## src/rtl/z80_trace_pkg.sv

```systemverilog
// Shared types for the Z80 bus tracer: cycle type codes, the trace record layout
// and the default record queue depth.
package z80_trace_pkg;

   localparam int unsigned DefaultDepth = 8;

   typedef enum logic [2:0] {
      TypeFetch  = 3'd0,
      TypeMemRd  = 3'd1,
      TypeMemWr  = 3'd2,
      TypeIoRd   = 3'd3,
      TypeIoWr   = 3'd4,
      TypeIntAck = 3'd5
   } cyc_type_e;

   typedef struct packed {
      cyc_type_e   typ;
      logic [15:0] addr;
      logic [7:0]  data;
      logic [15:0] ts;
   } trace_rec_t;

   localparam int unsigned RecWidth = $bits(trace_rec_t);

   // Write cycles carry CPU-driven data; everything else captures the read bus.
   function automatic logic reads_di(cyc_type_e t);
      return (t != TypeMemWr) && (t != TypeIoWr);
   endfunction

endpackage

```

## src/rtl/trace_fifo.sv

```systemverilog
// Generic power-of-two FIFO with valid/ready on both sides; a write is accepted when
// full only if a pop happens on the same edge.
module trace_fifo #(
   parameter int unsigned Width = 8,
   parameter int unsigned Depth = 8
) (
   input  logic             clk,
   input  logic             reset,
   input  logic             wr_valid_i,
   output logic             wr_ready_o,
   input  logic [Width-1:0] wr_data_i,
   output logic             rd_valid_o,
   input  logic             rd_ready_i,
   output logic [Width-1:0] rd_data_o
);

   localparam int unsigned AddrW = (Depth > 1) ? $clog2(Depth) : 1;
   localparam logic [AddrW:0] PtrOne = {{AddrW{1'b0}}, 1'b1};

   logic [AddrW:0]   wr_ptr_q, wr_ptr_d;
   logic [AddrW:0]   rd_ptr_q, rd_ptr_d;
   logic [Width-1:0] mem_q [Depth];
   logic             empty, full, wr_fire, rd_fire;

   // Extra MSB on each pointer separates full (MSBs differ) from empty (equal).
   assign empty = (wr_ptr_q == rd_ptr_q);
   assign full  = (wr_ptr_q[AddrW] != rd_ptr_q[AddrW]) &&
                  (wr_ptr_q[AddrW-1:0] == rd_ptr_q[AddrW-1:0]);

   assign rd_valid_o = !empty;
   assign rd_fire    = rd_valid_o && rd_ready_i;
   assign wr_ready_o = !full || rd_ready_i;
   assign wr_fire    = wr_valid_i && wr_ready_o;
   assign rd_data_o  = empty ? '0 : mem_q[rd_ptr_q[AddrW-1:0]];

   always_comb begin
      wr_ptr_d = wr_ptr_q;
      rd_ptr_d = rd_ptr_q;
      if (wr_fire) begin
         wr_ptr_d = wr_ptr_q + PtrOne;
      end
      if (rd_fire) begin
         rd_ptr_d = rd_ptr_q + PtrOne;
      end
   end

   always_ff @(posedge clk or posedge reset) begin
      if (reset) begin
         wr_ptr_q <= '0;
         rd_ptr_q <= '0;
      end else begin
         wr_ptr_q <= wr_ptr_d;
         rd_ptr_q <= rd_ptr_d;
      end
   end

   always_ff @(posedge clk) begin
      if (wr_fire) begin
         mem_q[wr_ptr_q[AddrW-1:0]] <= wr_data_i;
      end
   end

endmodule

```

## src/rtl/z80_bus_tracer.sv

```systemverilog
// Z80 (tv80s) bus cycle tracer: classifies sampled strobes into typed cycles, stamps
// each finished cycle with a free-running counter and queues it for a consumer.
module z80_bus_tracer
   import z80_trace_pkg::*;
#(
   parameter int unsigned DEPTH = DefaultDepth
) (
   input  logic        clk,
   input  logic        reset,
   input  logic        en,
   input  logic        m1_n,
   input  logic        mreq_n,
   input  logic        iorq_n,
   input  logic        rd_n,
   input  logic        wr_n,
   input  logic        rfsh_n,
   input  logic [15:0] A,
   input  logic [7:0]  di,
   input  logic [7:0]  dout,
   output logic        rec_valid,
   input  logic        rec_ready,
   output logic [2:0]  rec_type,
   output logic [15:0] rec_addr,
   output logic [7:0]  rec_data,
   output logic [15:0] rec_time,
   output logic        overflow,
   output logic [7:0]  drop_cnt
);

   logic        cur_act;
   cyc_type_e   cur_type;

   logic        act_q, act_d;
   cyc_type_e   type_q, type_d;
   logic [15:0] addr_q, addr_d;
   logic [7:0]  data_q, data_d;
   logic        keep_q, keep_d;
   logic        end_cyc;

   logic        push_q, push_d;
   trace_rec_t  push_rec_q, push_rec_d;

   logic [15:0] ts_q, ts_d;
   logic        overflow_q, overflow_d;
   logic [7:0]  drop_q, drop_d;

   logic        fifo_wr_ready;
   logic [RecWidth-1:0] fifo_rd_data;
   trace_rec_t  rd_rec;
   logic        drop;

   // Refresh edges are invisible: they neither classify nor end a cycle.
   always_comb begin
      cur_act  = 1'b0;
      cur_type = TypeFetch;
      if (rfsh_n) begin
         if (!m1_n && !iorq_n) begin
            cur_act  = 1'b1;
            cur_type = TypeIntAck;
         end else if (!m1_n && !mreq_n && !rd_n) begin
            cur_act  = 1'b1;
            cur_type = TypeFetch;
         end else if (!mreq_n && !rd_n) begin
            cur_act  = 1'b1;
            cur_type = TypeMemRd;
         end else if (!mreq_n && !wr_n) begin
            cur_act  = 1'b1;
            cur_type = TypeMemWr;
         end else if (!iorq_n && !rd_n) begin
            cur_act  = 1'b1;
            cur_type = TypeIoRd;
         end else if (!iorq_n && !wr_n) begin
            cur_act  = 1'b1;
            cur_type = TypeIoWr;
         end
      end
   end

   always_comb begin
      act_d   = act_q;
      type_d  = type_q;
      addr_d  = addr_q;
      data_d  = data_q;
      keep_d  = keep_q;
      end_cyc = 1'b0;
      if (rfsh_n) begin
         end_cyc = act_q && (!cur_act || (cur_type != type_q));
         if (cur_act) begin
            if (!act_q || (cur_type != type_q)) begin
               type_d = cur_type;
               keep_d = en;
            end
            addr_d = A;
            data_d = reads_di(cur_type) ? di : dout;
         end
         act_d = cur_act;
      end

      push_d     = end_cyc && keep_q;
      push_rec_d = push_rec_q;
      if (end_cyc) begin
         push_rec_d.typ  = type_q;
         push_rec_d.addr = addr_q;
         push_rec_d.data = data_q;
         push_rec_d.ts   = ts_q;
      end
   end

   assign drop = push_q && !fifo_wr_ready;

   always_comb begin
      ts_d       = ts_q + 16'd1;
      overflow_d = overflow_q || drop;
      drop_d     = drop_q;
      if (drop && (drop_q != 8'hFF)) begin
         drop_d = drop_q + 8'd1;
      end
   end

   always_ff @(posedge clk or posedge reset) begin
      if (reset) begin
         act_q      <= 1'b0;
         type_q     <= TypeFetch;
         addr_q     <= '0;
         data_q     <= '0;
         keep_q     <= 1'b0;
         push_q     <= 1'b0;
         push_rec_q <= '0;
         ts_q       <= '0;
         overflow_q <= 1'b0;
         drop_q     <= '0;
      end else begin
         act_q      <= act_d;
         type_q     <= type_d;
         addr_q     <= addr_d;
         data_q     <= data_d;
         keep_q     <= keep_d;
         push_q     <= push_d;
         push_rec_q <= push_rec_d;
         ts_q       <= ts_d;
         overflow_q <= overflow_d;
         drop_q     <= drop_d;
      end
   end

   trace_fifo #(
      .Width (RecWidth),
      .Depth (DEPTH)
   ) u_fifo (
      .clk        (clk),
      .reset      (reset),
      .wr_valid_i (push_q),
      .wr_ready_o (fifo_wr_ready),
      .wr_data_i  (push_rec_q),
      .rd_valid_o (rec_valid),
      .rd_ready_i (rec_ready),
      .rd_data_o  (fifo_rd_data)
   );

   assign rd_rec   = trace_rec_t'(fifo_rd_data);
   assign rec_type = rd_rec.typ;
   assign rec_addr = rd_rec.addr;
   assign rec_data = rd_rec.data;
   assign rec_time = rd_rec.ts;
   assign overflow = overflow_q;
   assign drop_cnt = drop_q;

endmodule
```

## config.mk

```make
export PLATFORM = ihp-sg13g2
export DESIGN_NAME = z80_bus_tracer
export DESIGN_NICKNAME = d
export VERILOG_FILES = /design/src/rtl/z80_trace_pkg.sv /design/src/rtl/trace_fifo.sv /design/src/rtl/z80_bus_tracer.sv
export SDC_FILE = /design/constraint.sdc
export NUM_CORES = 1
export LEC_CHECK = 0
export ABC_AREA = 1
export BUFFER_PORTS_ARGS = -buffer_cell sg13g2_buf_2
export CAP_MARGIN = 10
export CORE_MARGIN = 25
export CORE_UTILIZATION = 56
export DETAILED_ROUTE_END_ITERATION = 7
export PLACE_DENSITY = 0.79
export SLEW_MARGIN = 5
export SYNTH_ARGS = -nofsm -noshare
export SYNTH_HDL_FRONTEND = slang
export SYNTH_HIERARCHICAL = 1
export SYNTH_SLANG_ARGS = --single-unit
export TNS_END_PERCENT = 20
```

## constraint.sdc

```tcl
create_clock -name clk -period 2.7 [get_ports clk]
set_input_delay 0.135 -clock clk [delete_from_list [all_inputs] [get_ports clk]]
set_output_delay 0.135 -clock clk [all_outputs]
set_load 0.05 [all_outputs]
```

# Yosys cells after proc, flatten, opt, wreduce, memory -nomap -nowiden
# Memory sizes are Yosys's and may differ from the RTL's.
# Cells that the tools add are included.
[op_classes]
addsub = 4
multipliers = 0
div_mod_pow = 0
n_lt_le_gt_ge = 0
n_eq_ne = 7
n_shift = 0
mux = 19
bitwise_logic = 0
n_reduce_logical = 31
[op_table]
columns = ["cell", "count"]
rows = [
  ["$mux 43", 1],
  ["$mux 3", 7],
  ["$add 16x1->16 const B", 1],
  ["$logic_and 1x1->1", 15],
  ["$logic_not 1->1", 10],
  ["$mux 1", 10],
  ["$add 4x1->4 const B", 2],
  ["$add 8x1->8 const B", 1],
  ["$mux 8", 1],
  ["$ne 8x8->1 const B", 1],
  ["$eq 4x4->1", 1],
  ["$logic_or 1x1->1", 4],
  ["$eq 3x3->1", 1],
  ["$ne 3x2->1 const B", 1],
  ["$ne 3x3->1", 1],
  ["$ne 3x3->1 const B", 1],
  ["$reduce_and 3->1", 1],
  ["$reduce_and 2->1", 1],
  ["$ne 1x1->1", 1],
]
[totals]
ff_bits = 106
latch_bits = 0
mem_bits_rw = 344
rom_bits = 0
inputBits = 42
memories = 1
[mem_list]
columns = ["memory", "depth", "word_bits", "read_ports", "rd_clocked_by_memory_dff", "write_ports", "line_no", "text"]
rows = [
  ["u_fifo.mem_q", 8, 43, 1, 0, 1, "trace_fifo.sv:22", "logic [Width-1:0] mem_q [Depth];"],
]

# Logic depth before layout (Yosys ltp)
# Gate-level depths: netlist of the first run.
[depth]
word_depth = 14
mapped_depth = 13

# Modules after synthesis
# The synthesis of the first run kept the hierarchy.
[by_module_without_submodules]
columns = ["module", "n_inst", "cells_each", "area_per_inst_um2", "seq_area_each_um2"]
rows = [
  ["trace_fifo", 1, 1732, 30637.6, 17244.1],
  ["z80_bus_tracer", 1, 401, 7317.1, 4800.9],
]

# Worst setup path after synthesis of the first run
# No wires, ideal clock.
[synth_timing]
kind = "flip-flop to output port"
from = "register u_fifo.rd_ptr_q[0]"
to = "output rec_addr[11]"
arrival_time_ns = 1.286
setup_slack_ns = 1.279
stages_incl_launch_ff = 8
path_buffers = 3
path_cell_list = "dfrbpq_1 buf_8 buf_2 buf_1 o21ai_1 a21oi_1 nor4_1 nor3_1"
[synth_via]
elab_chain_len = 2
word_cells_on_any_way = 3
[synth_rtl]
columns = ["item", "line_no", "text"]
rows = [
  ["from (decl)", "trace_fifo.sv:21", "logic [AddrW:0] rd_ptr_q, rd_ptr_d;"],
  ["from (signal assigned)", "trace_fifo.sv:53", "rd_ptr_q <= rd_ptr_d;"],
  ["$mem_v2 8x43 or $eq 4x4->1 (tied branches)", "-", ""],
  ["$mux 43 *", "trace_fifo.sv:34", "assign rd_data_o = empty ? '0 : mem_q[rd_ptr_q[AddrW-1:0]];"],
  ["to (decl)", "z80_bus_tracer.sv:23", "output logic [15:0] rec_addr,"],
]
# Mark *: on every way between the ends. The rest lies on a longest branch, timed or not.

# Worst setup path after layout of the first run
[layout_timing]
from = "register u_fifo.rd_ptr_q[1]"
to = "output rec_data[5]"
[layout_via]
elab_chain_len = 2
word_cells_on_any_way = 3
[layout_rtl]
columns = ["item", "line_no", "text"]
rows = [
  ["$mem_v2 8x43 or $eq 4x4->1 (tied branches)", "-", ""],
  ["$mux 43 *", "trace_fifo.sv:34", ""],
  ["to (decl)", "z80_bus_tracer.sv:24", "output logic [7:0] rec_data,"],
]
# Marks and branches as above.

==> results of run 1 <==
==> worst max-delay path by stage <==
stage | startpoint | end | slack (ns) | cells after the start
2_1_floorplan | reset | act_q | 0.67 | 1
3_3_place_gp | u_fifo/rd_ptr_q[1] | rec_data[3] | 0.87 | 9
3_5_place_dp | iorq_n | push_rec_q[22] | 0.83 | 13
4_1_cts | u_fifo/rd_ptr_q[1] | rec_data[5] | 0.38 | 9
5_1_grt | u_fifo/rd_ptr_q[1] | rec_data[5] | 0.22 | 9
6_report | u_fifo/rd_ptr_q[1] | rec_data[5] | 0.42 | 9
==> flip-flops by register name, summed over array words and instances (netlist names) <==
name / count
u_fifo/wr_ptr_q: 4
u_fifo/rd_ptr_q: 4
u_fifo/mem_q: 344
push_rec_q: 43
drop_cnt: 8
addr_q: 16
data_q: 8
type_q: 3
ts_q: 16
act_q: 1
keep_q: 1
push_q: 1
overflow: 1
==> cells in the final DEF (no fill, tap or decap), types with 4 or more instances in the layout <==
cell type,n
a221oi_1,62
tiehi,344
dfrbpq_1,450
nor3_2,4
nor2_1,26
buf_16,81
nand3_1,104
dlygate4sd3_1,36
a22oi_1,19
nand2_2,4
inv_1,127
nor3_1,43
nor2b_1,44
xnor2_1,22
buf_1,232
mux2_1,68
nand2_1,514
o21ai_1,331
xor2_1,5
nor4_1,15
a21o_1,60
buf_2,111
a21oi_1,62
==> area by class of cell <==
| class | count | area, um^2 | share of cell area (%) |
|---|---|---|---|
| timing repair buffer | 382 | 3330 | 7.34 |
| inverter | 129 | 706 | 1.56 |
| multi-input combinational | 1393 | 13100 | 28.8 |
| sequential | 450 | 22000 | 48.6 |
| clock buffer | 82 | 3700 | 8.15 |
| tie | 344 | 2500 | 5.50 |
==> logic make-up (layout without fill, tap and decap cells) <==
| logic type | count (synthesis) | count (layout) |
|---|---|---|
| other cells | 1 | 344 |
| flops | 450 | 450 |
| simple gates | 764 | 764 |
| compound gates | 534 | 534 |
| mux | 68 | 68 |
| buf+inv | 289 | 593 |
| xor+xnor | 27 | 27 |
==> through the flow <==
stage	hold WS [ns]	total power [uW]	instance area [um^2]	setup WS [ns]
2_1_floorplan	0.216	15700	40400	0.669
3_3_place_gp	0.266	17400	41100	0.869
3_5_place_dp	0.268	17600	41100	0.834
4_1_cts	0.00424	24100	45300	0.378
5_1_grt	0.0584	25000	45400	0.218
6_report	0.0933	24100	45400	0.420
==> power groups by stage <==
stage          combinational, uW  sequential [uW]  clock [uW]
2_1_floorplan               3890            11900           0
3_3_place_gp                5340            12100           0
3_5_place_dp                5460            12100           0
4_1_cts                     5570            12100        6460
5_1_grt                     6100            12200        6730
6_report                    5570            12100        6430
==> worst min-delay path: stages <==
cell and delay [ns]:
buf_2 0.06, o21ai_1 0.08, nand3_1 0.10, o21ai_1 0.08
==> metal layers <==
layer | up-vias | share of wire (%)
Metal1 | 8517 | -
Metal2 | 7823 | 52
Metal3 | 557 | 44
Metal4 | 6 | 4.6
Metal5 | - | 0.032
==> repair_timing <==
item                      CTS  global route
setup buffers               0             0
hold buffers               35             1
hold endpoints to repair   29             3
==> metrics.csv, run 1 <==
metric,value,unit
worst-r2r-cell-count,11,
start_util,56.9,%
grt_pass1_vias,17067,
synth_xor_area_share,1.03,%
synthTopCellsByCount,"514 x nand2_1, 450 x dfrbpq_1, 331 x o21ai_1",
worst_pin_slew,0.449,ns
max_cap_viol_count,0,
max_slew_margin,82.1,%
cts_tree,done,
dpl.cell_count,2662,
wl,74.6,mm
synth_comb_area_leader,simple AND/OR/NAND/NOR gates,
synth_cell_types,31,
io_buffers,94,
grt_antenna_before_repair,0,
regToRegEndpoint,u_fifo/mem_q[5][19],
synth-simple-area-share,15.9,%
p_leak,1.65,uW
synth_top_cells_by_area,"dfrbpq_1 58%, nand2_1 9.8%, o21ai_1 7.9%, mux2_1 3.3%, buf_8 2.5%",
fin_crit,2.28,ns
cp-end-kind,output pin,
wl_metal2,38.4,mm
syn_area_per_cell,17.8,um^2
ios,95,
fin_crit_sh,84.4,%
n_antenna_cell,0,
grt_overflow,0,
final_net_count,2816,
cts_buffers,74,
rsz0062_at_grt,false,
crit_arrival,2.14,ns
yosysTopAreaCell,dfrbpq_1,
min_path_type,primary input to flip-flop,
drv_fanout,1,
violations,fanout limit,
rrSetupSlack,0.73,ns
syn_area,38000,um^2
die_y,310,um
ctsRootBufferMaster,buf_8,
vias,16903,
track_usage,9.95,%
clk_pin_slew,0.02,ns
holdPathStages,4,
cp.required,2.57,ns
p_comb_share,23.2,%
grt-busiest-layer,Metal2,
synth-compound-area-share,14.3,%
synth-seq-area-share,58.1,%
metal2_usage,24.4,%
finalSetupTns,0,ns
grt_max_degree,17,
fp.dieW,310,um
dr_wl_metal3,32.7,mm
postLayoutCoreUtil,68.0,%
clk_path_buf_depth,3,
syn_inst,2133,
skew,0.0158,ns
cp_num_buf_inv,5,
drtAntennaViolNets,0,
tap_cells,0,
ys.warnings.count,4,
ys.flop_type,dfrbpq_1,
internal_power,17600,uW
max_freq,439,MHz
p_switching,6470,uW
grtUsagemetal4,0.485,%
finalSetupViolations,0,
clockPowerShare,26.7,%
wl_metal4,3.45,mm
vias_per_cell,6.08,
final.fill_count,2966,
fp-row-count,68,
seq_power_share,50.1,%
swShare,26.9,%
final_cells,2780,
first_pass_iters,5,
synthToLayoutAreaGrowth,19.5,%
ctsResizeCount,0,
critPathKind,flip-flop to output pin,
clock-sinks,450,
crit_path_cell_trace,"inv_2, nor2_1, buf_1, buf_1, buf_1, a21o_1, a221oi_1, nor3_1, buf_2",
ir_drop,12.0,mV
status,"complete, but fails checks",
finalHoldViolCount,0,
ys_ff_latch,450,
dp_hpwl,55.6,mm
yosysMostFrequentCell,nand2_1,
slowest_stage,nor2_1,
place.gp.congestion,0.505,
wire_per_inst,26.8,um
regToRegStartpoint,u_fifo/wr_ptr_q[2],
insertion_delay,0.41,ns
cp_max_fo,8,
slew_violations,0,
synthMuxAreaShare,3.25,%
worstSetupStartpointType,flip-flop,
min_delay_worst_endpoint,type_q[1],
drtIter0Drc,1259,
drive_gt1_share,7.48,%
min-delay-start,wr_n,
netlist.area_leader.share,58.1,%
cp_slowest_stage_delay,0.28,ns
power_density,531,nW/um^2
die_area,96300,um^2
cpLargestDelayFamily,buffers and inverters,
use_metal3,15.8,%
cp_common_cell,buf_1,
core-area,66700,um^2
drcViolationCount,0,
htree_levels,4,
grt_pass1_wl,116,mm
No activity file was read; power rests on OpenSTA's default activity.
==> inputs of run 2 (changes only) <==
ABC_AREA = 0   (was 1)
clock period = 2.1 ns   (was 2.7 ns; I/O delays follow)
==> metrics.csv, run 2 <==
metric,value,unit
cts_setup_buffers,0,
synth_top_cells_by_area,"dfrbpq_1 58%, mux2_1 17%, mux4_1 8.6%, buf_16 2.9%, mux2_2 2.3%",
syn_area,37900,um^2
max_freq,506,MHz
synth-seq-area-share,58.1,%
cts_buffers,74,
place.gp.congestion,0.515,
clk_pin_slew,0.02,ns
fp.dieW,310,um
finalSetupTns,0,ns
fp-row-count,68,
swShare,22.0,%
final_common_cell,dfrbpq_1,
die_area,96300,um^2
finalSetupViolations,0,
grt_pass1_vias,13128,
ys_ff_latch,450,
fin_crit,1.98,ns
drive_gt1_share,12.8,%
dr_wl_metal3,28.2,mm
mostFrequentLayoutCells,"450 x dfrbpq_1, 362 x mux2_1, 344 x tiehi",
htree_levels,4,
ir_drop,8.57,mV
final_net_count,2033,
violations,fanout limit,
finalHoldViolCount,0,
start_util,56.8,%
worstSetupStartpointType,flip-flop,
crit_arrival,1.87,ns
clk_path_buf_depth,3,
cts_tree,done,
final.fill_count,2770,
worst_pin_slew,0.451,ns
max_slew_margin,82.0,%
worst-r2r-cell-count,6,
fin_crit_sh,94.1,%
yosysTopAreaCell,dfrbpq_1,
cp-end-kind,output pin,
wl_metal2,33.7,mm
ys.warnings.count,4,
p_switching,6890,uW
clock-sinks,450,
io_buffers,94,
wl,62.9,mm
ys.flop_type,dfrbpq_1,
core-area,66700,um^2
status,"complete, but fails checks",
min_path_type,primary input to flip-flop,
dp_hpwl,44.9,mm
yosysMostFrequentCell,dfrbpq_1,
holdPathStages,3,
first_pass_iters,4,
syn_area_per_cell,27.3,um^2
grt_max_degree,17,
n_antenna_cell,0,
p_comb_share,23.2,%
holdWs,0.0412,ns
slew_violations,0,
top_layer_used,Metal5,
grt_overflow,0,
synthTopCellsByCount,"450 x dfrbpq_1, 362 x mux2_1, 106 x nand2_1",
rsz0062_at_grt,false,
cp_slowest_stage_delay,0.29,ns
grt_antenna_before_repair,0,
critPathKind,flip-flop to output pin,
insertion_delay,0.40,ns
drcViolationCount,0,
synthToLayoutAreaGrowth,17.7,%
netlist.area_leader.share,58.1,%
track_usage,8.40,%
synth_cell_types,32,
vias_per_cell,5.93,
drtAntennaViolNets,0,
wire_per_inst,31.5,um
power_density,700,nW/um^2
tap_cells,0,
max_cap_viol_count,0,
multi_input_area,13500,um^2
drv_fanout,1,
p_leak,1.74,uW
seq_power_share,50.4,%
cp_max_fo,8,
vias,11839,
ios,95,
wl_metal4,966,um
ff_latch_area,22000,um^2
ctsRootBufferMaster,buf_8,
drtIter0Drc,479,
crit_path_cell_trace,"buf_1, buf_2, buf_2, mux4_1, nand2_1, a21oi_1, buf_2",
largest_register_ffs,344,
internal_power,24400,uW
power,31300,uW
grt_pass1_wl,96.5,mm
syn_inst,1391,
clockPowerShare,26.4,%
cp.required,2.00,ns
die_y,310,um
slowest_stage,dfrbpq_1,
skew,0.0119,ns
cp_common_cell,buf_2,
[run 2: cell families after synthesis]
| kind of cell | Yosys count | synth area share, % |
|---|---|---|
| buf+inv | 150 | 6.40 |
| compound gates | 86 | 2.10 |
| simple gates | 180 | 3.87 |
| xor+xnor | 32 | 1.22 |
| other cells | 1 | 0.0191 |
| mux | 492 | 28.3 |
| flops | 450 | 58.1 |
[run 2: routing by layer]
metal,vias up,global-route usage [%]
Metal1,6295,-
Metal2,5403,20.5
Metal3,139,13.7
Metal4,2,0.0786
Metal5,-,0
[run 2: cell type report]
class | count | share of cell area (%)
inverter | 17 | 0.207
tie | 344 | 5.59
clock buffer | 82 | 8.28
sequential | 450 | 49.4
multi-input combinational | 790 | 30.1
timing repair buffer | 314 | 6.39
[run 2: path summary, 6_finish.rpt]
path | startpoint | endpoint | slack (ns)
min | m1_n | type_q[2] | 0.04
max | u_fifo/rd_ptr_q[1] | rec_time[1] | 0.12
min in group asynchronous | reset | ts_q[4] | 0.10
min reg2reg | keep_q | push_q | 0.27
max in group asynchronous | reset | addr_q[9] | 1.30
max reg2reg | u_fifo/rd_ptr_q[0] | u_fifo/mem_q[4][21] | 0.28
[run 2: metrics by stage]
step | worst slack, ns | std cells | instance area, um^2 | util [%]
6_report | 0.124 | 1997 | 44600 | 66.9
5_1_grt | 0.00172 | 1997 | 44600 | 66.9
4_1_cts | 0.0179 | 1997 | 44600 | 66.9
3_5_place_dp | 0.332 | 1880 | 40300 | 60.4
3_3_place_gp | 0.387 | 1880 | 40300 | 60.4
2_1_floorplan | 0.0988 | 1734 | 40400 | -
[run 2: power by group through the flow]
stage	clock network, uW	registers, uW	logic [uW]
4_1_cts	8310	15800	7300
3_3_place_gp	0	15700	7090
5_1_grt	8630	15900	7760
2_1_floorplan	0	15500	5910
6_report	8250	15800	7250
3_5_place_dp	0	15800	7200
[run 2: critical path: cells and delay by family (launching register included)]
kind,cells,cell delay [ns]
and+or+nand+nor,1,0.09
DFF,1,0.29
AOI/OAI and AO/OA,1,0.11
buffers and inverters,4,0.85
muxes,1,0.14
[run 2: timing repair]
| action | CTS | global route |
|---|---|---|
| hold buffers | 35 | 0 |
| endpoints found under the setup margin | 11 | 16 |
| resized for setup | 4 | 7 |
| hold endpoints to repair | 30 | 0 |
==> inputs of run 3 (changes only) <==
CORE_UTILIZATION = 55   (was 56)
PLACE_DENSITY = 0.78   (was 0.79)
==> metrics.csv, run 3 (synthesis results as in run 2) <==
metric,value,unit
die_area,97700,um^2
rsz0062_at_grt,false,
clk_pin_slew,0.02,ns
grt_overflow,0,
drive_gt1_share,13.5,%
track_usage,8.42,%
violations,fanout limit,
grt_pass1_vias,13171,
final_common_cell,dfrbpq_1,
min-delay-start,di[3],
cts_tree,done,
crit_arrival,1.87,ns
ir_drop,9.99,mV
slew_violations,0,
max_cap_viol_count,0,
cp-end-kind,output pin,
fin_crit_sh,93.9,%
min_delay_worst_endpoint,data_q[3],
cp.required,2.00,ns
insertion_delay,0.40,ns
rrSetupSlack,0.34,ns
regToRegEndpoint,u_fifo/mem_q[0][19],
slowest_stage,buf_1,
die_y,313,um
grt_antenna_before_repair,0,
dpl.cell_count,1880,
fp-row-count,69,
cp_num_buf_inv,3,
cp_max_fo,8,
max_freq,507,MHz
cp_slowest_stage_delay,0.37,ns
grt_max_degree,17,
cts_setup_buffers,0,
power_density,700,nW/um^2
worst_pin_slew,0.481,ns
worstSetupStartpointType,flip-flop,
finalSetupViolations,0,
p_leak,1.85,uW
fin_crit,1.97,ns
htree_levels,4,
max_slew_margin,80.8,%
first_pass_iters,4,
clk_path_buf_depth,3,
largest_register_ffs,344,
mostFrequentLayoutCells,"450 x dfrbpq_1, 362 x mux2_1, 344 x tiehi",
seq_power_share,50.3,%
dp_hpwl,45.5,mm
vias_per_cell,5.96,
fp.dieW,313,um
p_comb_share,23.3,%
io_buffers,94,
min_path_type,primary input to flip-flop,
ios,95,
drv_fanout,1,
internal_power,24400,uW
place_area,40400,um^2
start_util,55.5,%
core-area,68400,um^2
cpLargestDelayFamily,buffers and inverters,
cts_buffers,74,
tap_cells,0,
critPathKind,flip-flop to output pin,
final.fill_count,2893,
clockPowerShare,26.5,%
startpoint,u_fifo/rd_ptr_q[0],
clock-sinks,450,
status,"complete, but fails checks",
drtAntennaViolNets,0,
finalHoldViolCount,0,
final_cells,1996,
drcViolationCount,0,
crit_path_cell_trace,"buf_2, buf_1, mux4_1, nand2_1, a21oi_1, buf_2",
regToRegStartpoint,u_fifo/wr_ptr_q[1],
ctsRootBufferMaster,buf_8,
grt_pass1_wl,97.2,mm
wire_per_inst,31.5,um
wl,62.9,mm
holdPathStages,4,
n_antenna_cell,0,
design_area,44600,um^2
holdWs,0.0301,ns
swShare,22.0,%
p_switching,6870,uW
synthToLayoutAreaGrowth,17.7,%
worst-r2r-cell-count,6,
place.gp.congestion,0.510,
vias,11902,
final_net_count,2032,
cp_common_cell,buf_2,
drtIter0Drc,485,
skew,0.00688,ns
-- run 3: cell count changes in the layout (fill, tap and decap cells not counted) --
cell and change:
buf_2 +16, buf_1 -15, and4_1 +1, and4_2 -1
buf_4 -1, dlygate4sd3_1 -1, inv_1 -1, inv_2 +1
-- run 3: how the worst max path moves through the flow --
stage / slack, ns / end / cells past startpoint
after global routing: 0.001 / rec_addr[10] / 6
after detailed placement: 0.36 / u_fifo/mem_q[0][19] / 6
after floorplan: 0.1 / act_q / 1
after global placement: 0.43 / rec_addr[3] / 7
final: 0.13 / rec_addr[10] / 6
after CTS: -0.002 / rec_addr[7] / 7
-- run 3: metrics by stage --
step	setup slack, ns	TNS, ns	power (uW)	utilization [%]
after floorplan	0.0988	0	21400	-
after global placement	0.430	0	22800	59.0
after detailed placement	0.363	0	23000	59.0
after CTS	-0.00180	-0.00180	31400	65.3
after global routing	0.000988	0	32300	65.3
final	0.128	0	31200	65.3
-- run 3: final cells by class --
type,count,area (um^2),area share [%]
timing repair buffer,313,2860,6.40
multi-input combinational,790,13500,30.1
inverter,17,94.3,0.211
tie,344,2500,5.59
sequential,450,22000,49.4
clock buffer,82,3700,8.28
-- run 3: what timing repair did --
| action | CTS | global route |
|---|---|---|
| hold buffers | 34 | 0 |
| endpoints found under the hold margin | 31 | 0 |
| setup endpoints to repair | 6 | 28 |
| resized for setup | 3 | 13 |
-- run 3: power by group through the flow --
stage	Combinational, uW	Clock (uW)	Sequential [uW]
final	7270	8270	15700
after floorplan	5910	0	15500
after CTS	7320	8310	15700
after global routing	7780	8630	15900
after global placement	7120	0	15700
after detailed placement	7220	0	15800
-- run 3: worst register-to-register path, stage delays in order, from the launching register on --
cell and delay [ns]:
dfrbpq_1 0.24, xnor2_1 0.17, nand3_1 0.27, o21ai_1 0.25, buf_2 0.25, buf_1 0.25, mux2_1 0.21
-- run 3: metal layers --
layer	routed length [um]	GRT usage (%)
Metal2	34500	20.6
Metal5	48	0
Metal3	27800	13.7
Metal4	535	0.0348
